$ cat src/rtl/alu_share_arbiter.sv
// Round-robin arbiter sharing one combinational ALU between two requesters.
// Results are held in a one-entry response register owned by the accepted requester.
module alu_share_arbiter #(
  parameter int DATA_WIDTH = 32,
  parameter int FUNC_WIDTH = 5
) (
  input  logic                  clk,
  input  logic                  rst,

  input  logic                  req0_valid,
  output logic                  req0_ready,
  input  logic [DATA_WIDTH-1:0] req0_a,
  input  logic [DATA_WIDTH-1:0] req0_b,
  input  logic [FUNC_WIDTH-1:0] req0_ctrl,

  input  logic                  req1_valid,
  output logic                  req1_ready,
  input  logic [DATA_WIDTH-1:0] req1_a,
  input  logic [DATA_WIDTH-1:0] req1_b,
  input  logic [FUNC_WIDTH-1:0] req1_ctrl,

  output logic                  rsp0_valid,
  input  logic                  rsp0_ready,
  output logic [DATA_WIDTH-1:0] rsp0_data,
  output logic                  rsp0_err,

  output logic                  rsp1_valid,
  input  logic                  rsp1_ready,
  output logic [DATA_WIDTH-1:0] rsp1_data,
  output logic                  rsp1_err,

  output logic [DATA_WIDTH-1:0] alu_bus_A,
  output logic [DATA_WIDTH-1:0] alu_bus_B,
  output logic [FUNC_WIDTH-1:0] alu_ctrl,
  input  logic [DATA_WIDTH-1:0] alu_bus_out
);

  typedef enum logic {
    EMPTY = 1'b0,
    FULL  = 1'b1
  } state_t;

  // Largest function code the ALU supports; any larger code sets the error flag.
  localparam logic [FUNC_WIDTH-1:0] MAX_CTRL = FUNC_WIDTH'(15);

  state_t                state_q, state_d;
  logic                  rsp_owner_q, rsp_owner_d;
  logic [DATA_WIDTH-1:0] rsp_data_q, rsp_data_d;
  logic                  rsp_err_q, rsp_err_d;
  logic                  last_grant_q, last_grant_d;

  logic owner_ready;
  logic can_accept;
  logic win0;
  logic win1;
  logic accept0;
  logic accept1;

  // Arbitration and ALU operand steering; the requester that did not win last gets priority.
  always_comb begin
    owner_ready = rsp_owner_q ? rsp1_ready : rsp0_ready;
    can_accept  = (state_q == EMPTY) || owner_ready;
    win0        = !rst && req0_valid && (!req1_valid || last_grant_q);
    win1        = !rst && req1_valid && (!req0_valid || !last_grant_q);
    req0_ready  = win0 && can_accept;
    req1_ready  = win1 && can_accept;
    accept0     = req0_valid && req0_ready;
    accept1     = req1_valid && req1_ready;

    alu_bus_A = '0;
    alu_bus_B = '0;
    alu_ctrl  = '0;
    if (win0) begin
      alu_bus_A = req0_a;
      alu_bus_B = req0_b;
      alu_ctrl  = req0_ctrl;
    end else if (win1) begin
      alu_bus_A = req1_a;
      alu_bus_B = req1_b;
      alu_ctrl  = req1_ctrl;
    end
  end

  always_comb begin
    state_d      = state_q;
    rsp_owner_d  = rsp_owner_q;
    rsp_data_d   = rsp_data_q;
    rsp_err_d    = rsp_err_q;
    last_grant_d = last_grant_q;

    if (accept0 || accept1) begin
      state_d      = FULL;
      rsp_owner_d  = accept1;
      rsp_data_d   = alu_bus_out;
      rsp_err_d    = (alu_ctrl > MAX_CTRL);
      last_grant_d = accept1;
    end else if ((state_q == FULL) && owner_ready) begin
      state_d = EMPTY;
    end
  end

  always_ff @(posedge clk) begin
    if (rst) begin
      state_q      <= EMPTY;
      rsp_owner_q  <= 1'b0;
      rsp_data_q   <= '0;
      rsp_err_q    <= 1'b0;
      last_grant_q <= 1'b1;
    end else begin
      state_q      <= state_d;
      rsp_owner_q  <= rsp_owner_d;
      rsp_data_q   <= rsp_data_d;
      rsp_err_q    <= rsp_err_d;
      last_grant_q <= last_grant_d;
    end
  end

  // Outputs are forced quiet while reset is held, even before the first reset edge.
  always_comb begin
    rsp0_valid = !rst && (state_q == FULL) && !rsp_owner_q;
    rsp1_valid = !rst && (state_q == FULL) && rsp_owner_q;
    rsp0_data  = rst ? '0 : rsp_data_q;
    rsp1_data  = rst ? '0 : rsp_data_q;
    rsp0_err   = !rst && rsp_err_q;
    rsp1_err   = !rst && rsp_err_q;
  end

endmodule

$ cat config.mk
export PLATFORM = ihp-sg13g2
export DESIGN_NAME = alu_share_arbiter
export DESIGN_NICKNAME = d
export VERILOG_FILES = /design/src/rtl/alu_share_arbiter.sv
export SDC_FILE = /design/constraint.sdc
export NUM_CORES = 1
export LEC_CHECK = 0
export BUFFER_PORTS_ARGS = -buffer_cell sg13g2_buf_2
export CORE_MARGIN = 20
export CORE_UTILIZATION = 39
export DETAILED_ROUTE_END_ITERATION = 8
export GPL_ROUTABILITY_DRIVEN = 0
export PLACE_DENSITY = 0.79
export SYNTH_ARGS = -nofsm -noshare
export SYNTH_HDL_FRONTEND = slang
export SYNTH_SLANG_ARGS = --single-unit
$ cat constraint.sdc
create_clock -name clk -period 1.3 [get_ports clk]
set_input_delay 0.26 -clock clk [delete_from_list [all_inputs] [get_ports clk]]
set_output_delay 0.26 -clock clk [all_outputs]
set_load 0.005 [all_outputs]
### After elaboration in Yosys (flattened, before gate mapping)

Cells that the tools add are included.

| word-level totals | value |
|---|---|
| flip-flop bits (word level) | 36 |
| bits of input ports | 176 |

| operators by class | value |
|---|---|
| magnitude comparators | 1 |
| multiplexer cells | 10 |
| bitwise gates (word level) | 1 |
| reductions and logical operators | 23 |

Operator list:

| operator | count |
|---|---|
| $mux 32 | 5 |
| $logic_and 1x1->1 | 13 |
| $mux 5 | 2 |
| $gt 5x4->1 const B | 1 |
| $logic_not 1->1 | 5 |
| $logic_or 1x1->1 | 4 |
| $mux 1 | 3 |
| $reduce_bool 2->1 | 1 |
| $not 1->1 | 1 |

### Depth between registers and ports, before layout

Gate-level depths: netlist of run 1.

| logic depth | value |
|---|---|
| word-level depth | 7 |
| depth in mapped cells | 7 |

### Worst setup path after synthesis of run 1

Ideal clock, no wire load.

| timing path | value |
|---|---|
| kind | input-to-output |
| start point | input port rst |
| end point | output port alu_bus_B[25] |
| arrival | 0.854 ns |
| required time | 1.040 ns |
| setup slack | 0.186 ns |
| stages | 7 |
| path buffers | 4 |
| cell sequence | buf_2 -> nor3_1 -> buf_2 -> buf_4 -> buf_4 -> nand2_1 -> o21ai_1 |

| between the ends | value |
|---|---|
| longest elaborated chain between the ends | 5 |

RTL lines:

| item | line | RTL |
|---|---|---|
| start, declared | 8 | `input logic rst,` |
| $logic_not 1->1 * | 63, 64 |  |
| $logic_and 1x1->1 (2 in series) | 64 | `win1 = !rst && req1_valid && (!req0_valid \|\| !last_grant_q);` |
| $mux 32 | 77 | `end else if (win1) begin` |
| $mux 32 * | 73 | `if (win0) begin` |
| end, declared | 33 | `output logic [DATA_WIDTH-1:0] alu_bus_B,` |

Mark *: on every way between the ends. The rest lies on a longest branch, timed or not.

### Worst setup path in the final report of run 1

| timing path | value |
|---|---|
| start point | register last_grant_q |
| end point | output port alu_bus_A[30] |

| between the ends | value |
|---|---|
| longest elaborated chain between the ends | 5 |

RTL lines:

| item | line | RTL |
|---|---|---|
| start, declared | 50 | `logic last_grant_q, last_grant_d;` |
| start signal, assigned | 114 | `last_grant_q <= last_grant_d;` |
| $logic_not 1->1 | 64 |  |
| $logic_or 1x1->1 | 64 |  |
| $logic_and 1x1->1 | 64 |  |
| $mux 32 | 77 |  |
| $mux 32 * | 73 |  |
| end, declared | 32 | `output logic [DATA_WIDTH-1:0] alu_bus_A,` |

Marks and branches as above.

==> results by group, run 1 <==
STA
  • Peak Freq: 733 MHz
  • Final Critical Period: 1.37 ns
  • Endpoints failing hold: 0
  • Slew headroom: 0.932
  • Worst-margin pin slew: 0.171 ns
  • RSZ-0062 raised after global routing: true
  • Pins over their fanout limit: 0
  • Final worst setup slack: -0.0651 ns
  • Fin crit share: 1.05
  • Final count of negative-setup-slack endpoints: 55
  • Max-slew violations: 0
  • Setup TNS: -1.31 ns
  • Clock Skew: 0.00272 ns

Floorplan
  • Tap cells: 0
  • Core area: 12300 um2
  • Die Footprint: 23400 um2
  • Io pins: 315
  • Chip width: 153 um
  • Initial core utilization: 0.404
  • Die Span Y: 153 um
  • Num rows: 29

Route
  • Via density: 4.97
  • Vias: 3762
  • Drt wl/cell: 28.4 um
  • Final wirelength: 21.5 mm
  • DR iter-0 viols: 249
  • DRT Pass-1 Iters: 4
  • DRT antenna net count: 0
  • DRC viols: 0

GRT
  • Largest net degree at the start of global routing: 9
  • Vias in the first global route: 3552
  • Initial antenna violation count: 0
  • Grt total ovfl: 0
  • First-pass GRT wire length: 28.8 mm
  • Overall routing resource usage: 0.113

Critical path
  • Number of stages on the worst setup path: 7
  • FF-to-FF path depth: 5
  • Slowest stage delay, CP: 0.20 ns
  • CP max FO: 7
  • Crit end category: output pin
  • Critical path buffer and inverter count: 4
  • Cell at the slowest stage of the critical path: dfrbpq_2
  • Crit path to: alu_bus_A[30]
  • Setup CP Type: reg -> out
  • Arr. time, crit path: 1.11 ns
  • Reg-to-reg endpoint: rsp_data_q[27]$_SDFFE_PP0P_
  • Crit path launch: last_grant_q$_SDFFE_PP1P_
  • Data required, critical path: 1.04 ns
  • R2R Setup Slk: 0.17 ns
  • Crit path cell chain: nand2_2 > nand3b_1 > buf_8 > buf_16 > buf_2 > o21ai_1 > buf_2
  • Startpoint Class: register
  • CP top delay family: buffers and inverters
  • Cell repeated most along the worst path: buf_2
  • Worst r2r src: rsp_owner_q$_SDFFE_PP0P_

Cells and area
  • Final nets: 931
  • Layout fillers: 536
  • Multi-input gate area: 2450 um2
  • Area Growth Syn to Fin: 80.7%
  • ANT cells: 0
  • Final design utilization: 0.729
  • Fraction of layout cells with a size suffix above 1: 0.554
  • Fin area: 8980 um2
  • FF/Latch Area: 1770 um2

Synth
  • Yosys top cell area share: 0.355
  • Synth Flop Type: dfrbpq_1
  • Synth Cell Area: 4970 um2
  • Synth area leaders: dfrbpq_1, o21ai_1, mux2_1, nand2_1, inv_1
  • Post-synthesis cell type count: 22
  • Post-Syn Instances: 391
  • Cell taking the most area after synthesis: dfrbpq_1
  • Post-synth top cells: inv_1, nand2_1, o21ai_1, buf_1, dfrbpq_1
  • Top-count cell post-synth: inv_1
  • Average size of a mapped cell: 12.7 um2
  • #FFs+latches synth: 36
  • Sequential fraction of the synthesis area: 0.355
  • Yosys warnings: 1

Placed design
  • Port buffer count: 314
  • Detailed Place HPWL: 17.6 mm
  • Placed cell areas: 7970 um2

Clocking
  • Clock slew seen by the registers of the worst setup and hold paths: 0.04 ns
  • Clock tree buffer depth: 2
  • Clk root buf: buf_4
  • Clk Latency, worst-skew pair: 0.22 ns
  • TritonCTS clock tree: done
  • H-tree Lvls: 3
  • TritonCTS Buffers: 9
  • Clock sink total: 36

Hold path
  • Hold WC Path Type: in -> reg

Power and ir drop
  • Lkg Pwr: 303 nW
  • Pwr Density: 345 nW/um2
  • Worst IR Drop VDD: 0.00478 V

Job
  • MaxCap Viol Count: 0

Status
  • Status: finished with violations
  • Violated checks: setup timing
==> stage by stage <==
| step | power (mW) | worst slack [ns] | hold slack, ns | cells |
|---|---|---|---|---|
| floorplan | 2.02 | 0.186 | 0.278 | 426 |
| finish | 3.10 | -0.0651 | 0.232 | 757 |
| CTS | 3.04 | -0.0382 | 0.221 | 753 |
| detailed placement | 2.44 | -0.0868 | 0.329 | 734 |
| global route | 3.23 | -0.150 | 0.208 | 757 |
| global placement | 2.42 | -0.0226 | 0.301 | 734 |
==> worst register-to-register path: cells and delay by family (launching register included) <==
kind / cells / stage delay (ns)
multiplexers: 2 / 0.39
flip-flops: 1 / 0.22
AND/OR/NAND/NOR: 2 / 0.24
buffers and inverters: 1 / 0.16
==> cell usage in the layout, fill, tap and decap left out, drive strengths merged <==
master / Yosys / routed
nor2: 2 / 2
nand2: 70 / 70
nand3b: 2 / 2
dfrbpq: 36 / 36
and2: 1 / 1
nor3: 3 / 3
mux2: 34 / 34
nand2b: 3 / 3
inv: 72 / 76
o21ai: 70 / 70
or3: 1 / 1
tiehi: 1 / 36
nor2b: 34 / 34
buf: 58 / 385
nand3: 1 / 1
a21oi: 3 / 3
==> registers in the layout, summed over array words and instances, names as in the netlist <==
register	flops
state_q	1
rsp_err_q	1
rsp_owner_q	1
rsp_data_q	32
last_grant_q	1
==> cell families after synthesis <==
logic type,count (synthesis),share of synthesized area
buffers and inverters,130,0.195
AND/OR/NAND/NOR,117,0.190
AO/OA/AOI/OAI,73,0.133
flip-flops,36,0.355
multiplexers,34,0.126
other,1,0.00146
==> how the worst min path moves through the flow <==
stage                         startpoint  slack (ns)                          to  cells after the start
2_1_floorplan  last_grant_q$_SDFFE_PP1P_        0.28   last_grant_q$_SDFFE_PP1P_                      2
3_3_place_gp   last_grant_q$_SDFFE_PP1P_        0.30   last_grant_q$_SDFFE_PP1P_                      2
3_5_place_dp   last_grant_q$_SDFFE_PP1P_        0.33   last_grant_q$_SDFFE_PP1P_                      2
4_1_cts                   alu_bus_out[2]        0.22  rsp_data_q[2]$_SDFFE_PP0P_                      2
5_1_grt                   alu_bus_out[2]        0.21  rsp_data_q[2]$_SDFFE_PP0P_                      2
6_report                  alu_bus_out[2]        0.23  rsp_data_q[2]$_SDFFE_PP0P_                      2
==> report_power, final <==
part           internal, mW  total (mW)  switching, mW
registers              1.62        1.63         0.0168
logic                 0.557       0.951          0.394
clock network         0.263       0.514          0.251
total                  2.44        3.10          0.662
==> repair_timing <==
item                       CTS  global route
setup buffers                6             7
resized for setup           69            48
hold buffers                 0             0
setup endpoints to repair   66            72
pin swaps                   25            29
==> metal layers <==
metal | share of wire | global-route usage | routed length, um
Metal4 | 0.050 | 0.00175 | 1080
Metal2 | 0.53 | 0.292 | 11300
Metal3 | 0.42 | 0.171 | 9040
Metal5 | 0.0024 | 0 | 51
==> cell type report <==
cell class	count	share of cell area
repair buffers	376	0.441
multi-input cells	224	0.272
flip-flops and latches	36	0.197
inverters	72	0.0436
tie cells	36	0.0291
clock buffers	9	0.0145
clock inverters	4	0.00242
Note: power is estimated with default switching activity, not from simulation.
==> run 2, diff against run 1 <==
CAP_MARGIN = 20   (was not set)
SETUP_SLACK_MARGIN = 0.5   (was not set)
==> results by group, run 2 (synthesized netlist as in run 1, its figures left out) <==
Power and ir drop
  • Sw Ratio: 0.221 (was 0.214)
  • Combinational share of power: 0.360 (was 0.307)
  • Sequential Power Share: 0.485 (was 0.527)
  • Lkg Pwr: 246 nW (was 303 nW)
  • Pwr Density: 321 nW/um2 (was 345 nW/um2)
  • Clock Power Share: 0.155 (was 0.166)
  • Int Power: 2.64 mW (was 2.44 mW)
  • Worst IR Drop VDD: 0.00541 V (was 0.00478 V)
  • P_sw: 0.747 mW (was 0.662 mW)

Cells and area
  • ANT cells: 0 (unchanged)
  • Biggest register: rsp_data_q (unchanged)
  • Final nets: 1028 (was 931)
  • Most common cell after layout, fill and taps aside: buf_2 (unchanged)
  • Final design utilization: 0.856 (was 0.729)
  • Max reg flops: 32 (unchanged)
  • Area Growth Syn to Fin: 112% (was 80.7%)
  • Layout fillers: 413 (was 536)
  • Fraction of layout cells with a size suffix above 1: 0.530 (was 0.554)
  • Commonest cells after routing, fill and taps aside: buf_2, buf_1, inv_1 (was buf_2, inv_1, o21ai_1)

Status
  • Status: finished with violations (unchanged)
  • Violated checks: setup timing (unchanged)

Critical path
  • Crit path cell chain: nand2_2 > nand3b_1 > buf_8 > buf_8 > buf_8 > o21ai_1 > buf_2 (was nand2_2 > nand3b_1 > buf_8 > buf_16 > buf_2 > o21ai_1 > buf_2)
  • FF-to-FF path depth: 6 (was 5)
  • Setup CP Type: reg -> out (unchanged)
  • Startpoint Class: register (unchanged)
  • Worst r2r src: rsp_owner_q$_SDFFE_PP0P_ (unchanged)
  • Critical path buffer and inverter count: 4 (unchanged)
  • CP max FO: 8 (was 7)
  • Crit end category: output pin (unchanged)
  • CP top delay family: buffers and inverters (unchanged)
  • Crit path launch: last_grant_q$_SDFFE_PP1P_ (unchanged)
  • Arr. time, crit path: 1.09 ns (was 1.11 ns)
  • Cell repeated most along the worst path: buf_8 (was buf_2)
  • Number of stages on the worst setup path: 7 (unchanged)
  • Slowest stage delay, CP: 0.20 ns (about the same)
  • Data required, critical path: 1.04 ns (about the same)
  • Cell at the slowest stage of the critical path: dfrbpq_2 (unchanged)

Route
  • DRT antenna net count: 0 (unchanged)
  • Drt wl/cell: 28.5 um (was 28.4 um)
  • Via density: 5.02 (was 4.97)
  • Vias: 4286 (was 3762)
  • Final wirelength: 24.4 mm (was 21.5 mm)
  • DR iter-0 viols: 235 (was 249)
  • DRT Pass-1 Iters: 4 (unchanged)
  • DRC viols: 0 (unchanged)

STA
  • Peak Freq: 740 MHz (was 733 MHz)
  • Final worst setup slack: -0.0514 ns (was -0.0651 ns)
  • Pins over their fanout limit: 0 (unchanged)
  • Final count of negative-setup-slack endpoints: 35 (was 55)
  • Clock Skew: 0.00544 ns (was 0.00272 ns)
  • Endpoints failing hold: 0 (unchanged)
  • Slew headroom: 0.931 (was 0.932)
  • Max-slew violations: 0 (unchanged)
  • RSZ-0062 raised after global routing: true (unchanged)
  • Final Critical Period: 1.35 ns (was 1.37 ns)
  • Fin crit share: 1.04 (was 1.05)
  • Worst-margin pin slew: 0.172 ns (was 0.171 ns)

Floorplan
  • Die Span Y: 153 um (unchanged)
  • Num rows: 29 (unchanged)
  • Io pins: 315 (unchanged)
  • Tap cells: 0 (unchanged)
  • Die Footprint: 23400 um2 (unchanged)
  • Chip width: 153 um (unchanged)
  • Initial core utilization: 0.404 (unchanged)
  • Core area: 12300 um2 (unchanged)

Hold path
  • Hold WC Path Type: in -> reg (unchanged)
  • WHS Path Cells: 2 (unchanged)
  • HP Start: alu_bus_out[9] (was alu_bus_out[2])

Placed design
  • Dpl ws: 0.000915 ns (was -0.0868 ns)
  • Detailed Place HPWL: 17.7 mm (was 17.6 mm)
  • Port buffer count: 314 (unchanged)

Clocking
  • TritonCTS Buffers: 9 (unchanged)
  • Clock slew seen by the registers of the worst setup and hold paths: 0.04 ns (about the same)
  • TritonCTS clock tree: done (unchanged)
  • Clk Latency, worst-skew pair: 0.22 ns (about the same)
  • Cts hold-fix bufs: 0 (unchanged)
  • Clk root buf: buf_4 (unchanged)
  • H-tree Lvls: 3 (unchanged)
  • Clock tree buffer depth: 2 (unchanged)
  • Clock sink total: 36 (unchanged)

Job
  • MaxCap Viol Count: 0 (unchanged)

GRT
  • Grt total ovfl: 0 (unchanged)
  • Initial antenna violation count: 0 (unchanged)
  • Vias in the first global route: 3913 (was 3552)
  • Overall routing resource usage: 0.123 (was 0.113)
  • Largest net degree at the start of global routing: 9 (unchanged)
  • First-pass GRT wire length: 31.5 mm (was 28.8 mm)
[run 2: changes by cell type in the layout (fill, tap and decap cells not counted), moves of 2 or more]
| cell | delta |
|---|---|
| buf_1 | +68 |
| buf_16 | +18 |
| buf_4 | +2 |
| buf_8 | +8 |
| inv_1 | -2 |
| nand2_1 | +32 |
| nand2_2 | -32 |
| nor2b_1 | -33 |
| nor2b_2 | +33 |
| nor3_1 | -2 |
| nor3_2 | +2 |
[run 2: metal layers]
metal / share of wire / routed length (um) / vias to the layer above / track usage
Metal5: 0.0015 / 37 / - / 0
Metal4: 0.054 / 1300 / 2 / 0.000195
Metal3: 0.44 / 10700 / 218 / 0.197
Metal2: 0.50 / 12300 / 1976 / 0.309
Metal1: - / - / 2090 / -
[run 2: final timing paths]
path | to | slack [ns]
setup / recovery | alu_bus_A[17] | -0.05
hold / removal | rsp_data_q[9]$_SDFFE_PP0P_ | 0.23
setup reg to reg | rsp_data_q[5]$_SDFFE_PP0P_ | 0.24
hold reg to reg | last_grant_q$_SDFFE_PP1P_ | 0.33
[run 2: cell type report]
cell class,count,area (um2),share of cell area
repair buffers,473,5500,0.522
inverters,72,399,0.0379
tie cells,36,261,0.0248
clock inverters,4,21.8,0.00207
flip-flops and latches,36,1770,0.168
clock buffers,9,131,0.0124
multi-input cells,224,2460,0.234
[run 2: power by group through the flow]
stage	Combinational (mW)	Sequential [mW]	Clock [mW]
global route	1.29	1.64	0.584
floorplan	0.426	1.65	0
detailed placement	0.829	1.65	0
finish	1.22	1.64	0.526
CTS	1.09	1.64	0.517
global placement	0.810	1.65	0
[run 2: through the flow]
stage,area [um2],setup TNS [ns],instances,hold slack (ns),total power [mW]
2_1_floorplan,5470,0,426,0.287,2.07
3_3_place_gp,8140,0,737,0.310,2.46
3_5_place_dp,8140,0,737,0.316,2.48
4_1_cts,9990,-0.212,827,0.223,3.24
5_1_grt,10500,-5.47,854,0.203,3.52
6_report,10500,-0.544,854,0.231,3.39
[run 2: timing repair]
action	in CTS	in global routing
endpoints found under the setup margin	173	174
setup buffers	77	27
gates resized for setup	129	37
pin swaps	22	17
==> run 3, diff against run 2 <==
CTS_BUF_LIST = sg13g2_buf_2   (was not set)
==> results by group, run 3 (synthesized netlist as in run 1, its figures left out) <==
Critical path
  • Crit path to: alu_bus_B[23] (was alu_bus_A[17])
  • Setup CP Type: reg -> out (unchanged)
  • Startpoint Class: register (unchanged)
  • Arr. time, crit path: 1.11 ns (was 1.09 ns)
  • Data required, critical path: 1.04 ns (about the same)
  • FF-to-FF path depth: 6 (unchanged)
  • R2R Setup Slk: 0.24 ns (about the same)
  • Crit path launch: last_grant_q$_SDFFE_PP1P_ (unchanged)
  • Crit end category: output pin (unchanged)
  • Worst r2r src: rsp_owner_q$_SDFFE_PP0P_ (unchanged)
  • Reg-to-reg endpoint: rsp_data_q[5]$_SDFFE_PP0P_ (unchanged)
  • CP max FO: 8 (unchanged)

STA
  • Slew headroom: 0.949 (was 0.931)
  • Final worst setup slack: -0.0709 ns (was -0.0514 ns)
  • Fin crit share: 1.05 (was 1.04)
  • Endpoints failing hold: 0 (unchanged)
  • Setup TNS: -1.97 ns (was -0.544 ns)
  • Worst-margin pin slew: 0.129 ns (was 0.172 ns)
  • RSZ-0062 raised after global routing: true (unchanged)
  • Max-slew violations: 0 (unchanged)
  • Peak Freq: 729 MHz (was 740 MHz)
  • Clock Skew: 0.00419 ns (was 0.00544 ns)
  • Final count of negative-setup-slack endpoints: 61 (was 35)
  • Pins over their fanout limit: 0 (unchanged)
  • Final Critical Period: 1.37 ns (was 1.35 ns)

Power and ir drop
  • P_sw: 0.717 mW (was 0.747 mW)
  • Sw Ratio: 0.222 (was 0.221)
  • Worst IR Drop VDD: 0.00484 V (was 0.00541 V)
  • Pwr Density: 308 nW/um2 (was 321 nW/um2)
  • Int Power: 2.51 mW (was 2.64 mW)
  • Pwr Total: 3.23 mW (was 3.39 mW)
  • Combinational share of power: 0.373 (was 0.360)
  • Clock Power Share: 0.121 (was 0.155)
  • Sequential Power Share: 0.506 (was 0.485)
  • Lkg Pwr: 244 nW (was 246 nW)

Clocking
  • Clk root buf: buf_2 (was buf_4)
  • H-tree Lvls: 3 (unchanged)
  • TritonCTS Buffers: 9 (unchanged)
  • Clock sink total: 36 (unchanged)
  • Clock slew seen by the registers of the worst setup and hold paths: 0.06 ns (was 0.04 ns)
  • Clk Latency, worst-skew pair: 0.24 ns (was 0.22 ns)
  • TritonCTS clock tree: done (unchanged)
  • Clock tree buffer depth: 2 (unchanged)
  • Cts hold-fix bufs: 0 (unchanged)

Cells and area
  • Biggest register: rsp_data_q (unchanged)
  • Fin cells: 859 (was 854)
  • Final nets: 1033 (was 1028)
  • Commonest cells after routing, fill and taps aside: buf_2, buf_1, inv_1 (unchanged)
  • Most common cell after layout, fill and taps aside: buf_2 (unchanged)
  • Max reg flops: 32 (unchanged)
  • ANT cells: 0 (unchanged)
  • Final design utilization: 0.852 (was 0.856)
  • Fraction of layout cells with a size suffix above 1: 0.532 (was 0.530)
  • Area Growth Syn to Fin: 111% (was 112%)
  • Layout fillers: 436 (was 413)

GRT
  • Initial antenna violation count: 0 (unchanged)
  • Largest net degree at the start of global routing: 9 (unchanged)
  • Vias in the first global route: 3944 (was 3913)
  • First-pass GRT wire length: 31.8 mm (was 31.5 mm)
  • Grt total ovfl: 0 (unchanged)
  • Overall routing resource usage: 0.123 (about the same)

Floorplan
  • Tap cells: 0 (unchanged)
  • Num rows: 29 (unchanged)
  • Io pins: 315 (unchanged)
  • Core area: 12300 um2 (unchanged)
  • Die Span Y: 153 um (unchanged)
  • Chip width: 153 um (unchanged)
  • Initial core utilization: 0.404 (unchanged)
  • Die Footprint: 23400 um2 (unchanged)

Job
  • MaxCap Viol Count: 0 (unchanged)

Status
  • Status: finished with violations (unchanged)
  • Violated checks: setup timing (unchanged)

Route
  • Vias: 4204 (was 4286)
  • DRC viols: 0 (unchanged)
  • Final wirelength: 23.4 mm (was 24.4 mm)
  • DRT Pass-1 Iters: 4 (unchanged)
  • DRT antenna net count: 0 (unchanged)
  • DR iter-0 viols: 254 (was 235)
  • Via density: 4.89 (was 5.02)
  • Drt wl/cell: 27.2 um (was 28.5 um)

Hold path
  • Hold WC Path Type: in -> reg (unchanged)
  • WHS Path Cells: 2 (unchanged)

Placed design
  • # placed instances: 737 (unchanged)
  • Port buffer count: 314 (unchanged)
  • Detailed Place HPWL: 17.7 mm (unchanged)
  • Dpl ws: 0.000915 ns (unchanged)
## run 3: changes by cell type in the layout (fill, tap and decap cells not counted)
cell	change
buf_1	-2
buf_16	-1
buf_2	+17
buf_4	-8
buf_8	-1
nand2_1	+3
nand2_2	-3
## run 3: area by class of cell
cell class                      count  area, um2  share of cell area
Timing Repair Buffer              478       5500               0.525
Tie cell                           36        261              0.0249
Sequential cell                    36       1770               0.169
Clock inverter                      4       21.8             0.00208
Multi-Input combinational cell    224       2450               0.234
Inverter                           72        399              0.0381
Clock buffer                        9       81.6             0.00779
## run 3: worst min path at each step
stage	from	end	slack (ns)
final	alu_bus_out[12]	rsp_data_q[12]$_SDFFE_PP0P_	0.20
after global routing	alu_bus_out[12]	rsp_data_q[12]$_SDFFE_PP0P_	0.17
after CTS	alu_bus_out[30]	rsp_data_q[30]$_SDFFE_PP0P_	0.20
after detailed placement	last_grant_q$_SDFFE_PP1P_	last_grant_q$_SDFFE_PP1P_	0.32
after global placement	last_grant_q$_SDFFE_PP1P_	last_grant_q$_SDFFE_PP1P_	0.31
after floorplan	last_grant_q$_SDFFE_PP1P_	last_grant_q$_SDFFE_PP1P_	0.29
## run 3: layer usage
layer   up-vias  global-route usage  wire, um
Metal1     2099                   -         -
Metal2     1912               0.310     12000
Metal3      191               0.196     10300
Metal4        2            0.000975       957
Metal5        -                   0        38
## run 3: what timing repair did
action / CTS / global route
gates cloned: 0 / 0
gates resized for setup: 133 / 36
setup endpoints to repair: 173 / 174
pin swaps: 22 / 13
setup buffers: 84 / 25
## run 3: through the flow
step / hold slack, ns / area [um2]
CTS: 0.196 / 10000
global route: 0.171 / 10500
global placement: 0.310 / 8140
detailed placement: 0.316 / 8140
finish: 0.200 / 10500
floorplan: 0.287 / 5470
## run 3: worst max-delay path, cell delays in order, from the launching register on
cell and delay [ns]:
dfrbpq_2 0.21, nand2_2 0.04, nand3b_1 0.11, buf_8 0.12, buf_16 0.08, buf_16 0.07
o21ai_1 0.12, buf_2 0.11
## run 3: power groups by stage
stage / Combinational [mW] / Sequential [mW] / Clock, mW
final: 1.21 / 1.63 / 0.390
after CTS: 1.10 / 1.63 / 0.389
after floorplan: 0.426 / 1.65 / 0
after global routing: 1.28 / 1.64 / 0.440
after detailed placement: 0.829 / 1.65 / 0
after global placement: 0.810 / 1.65 / 0
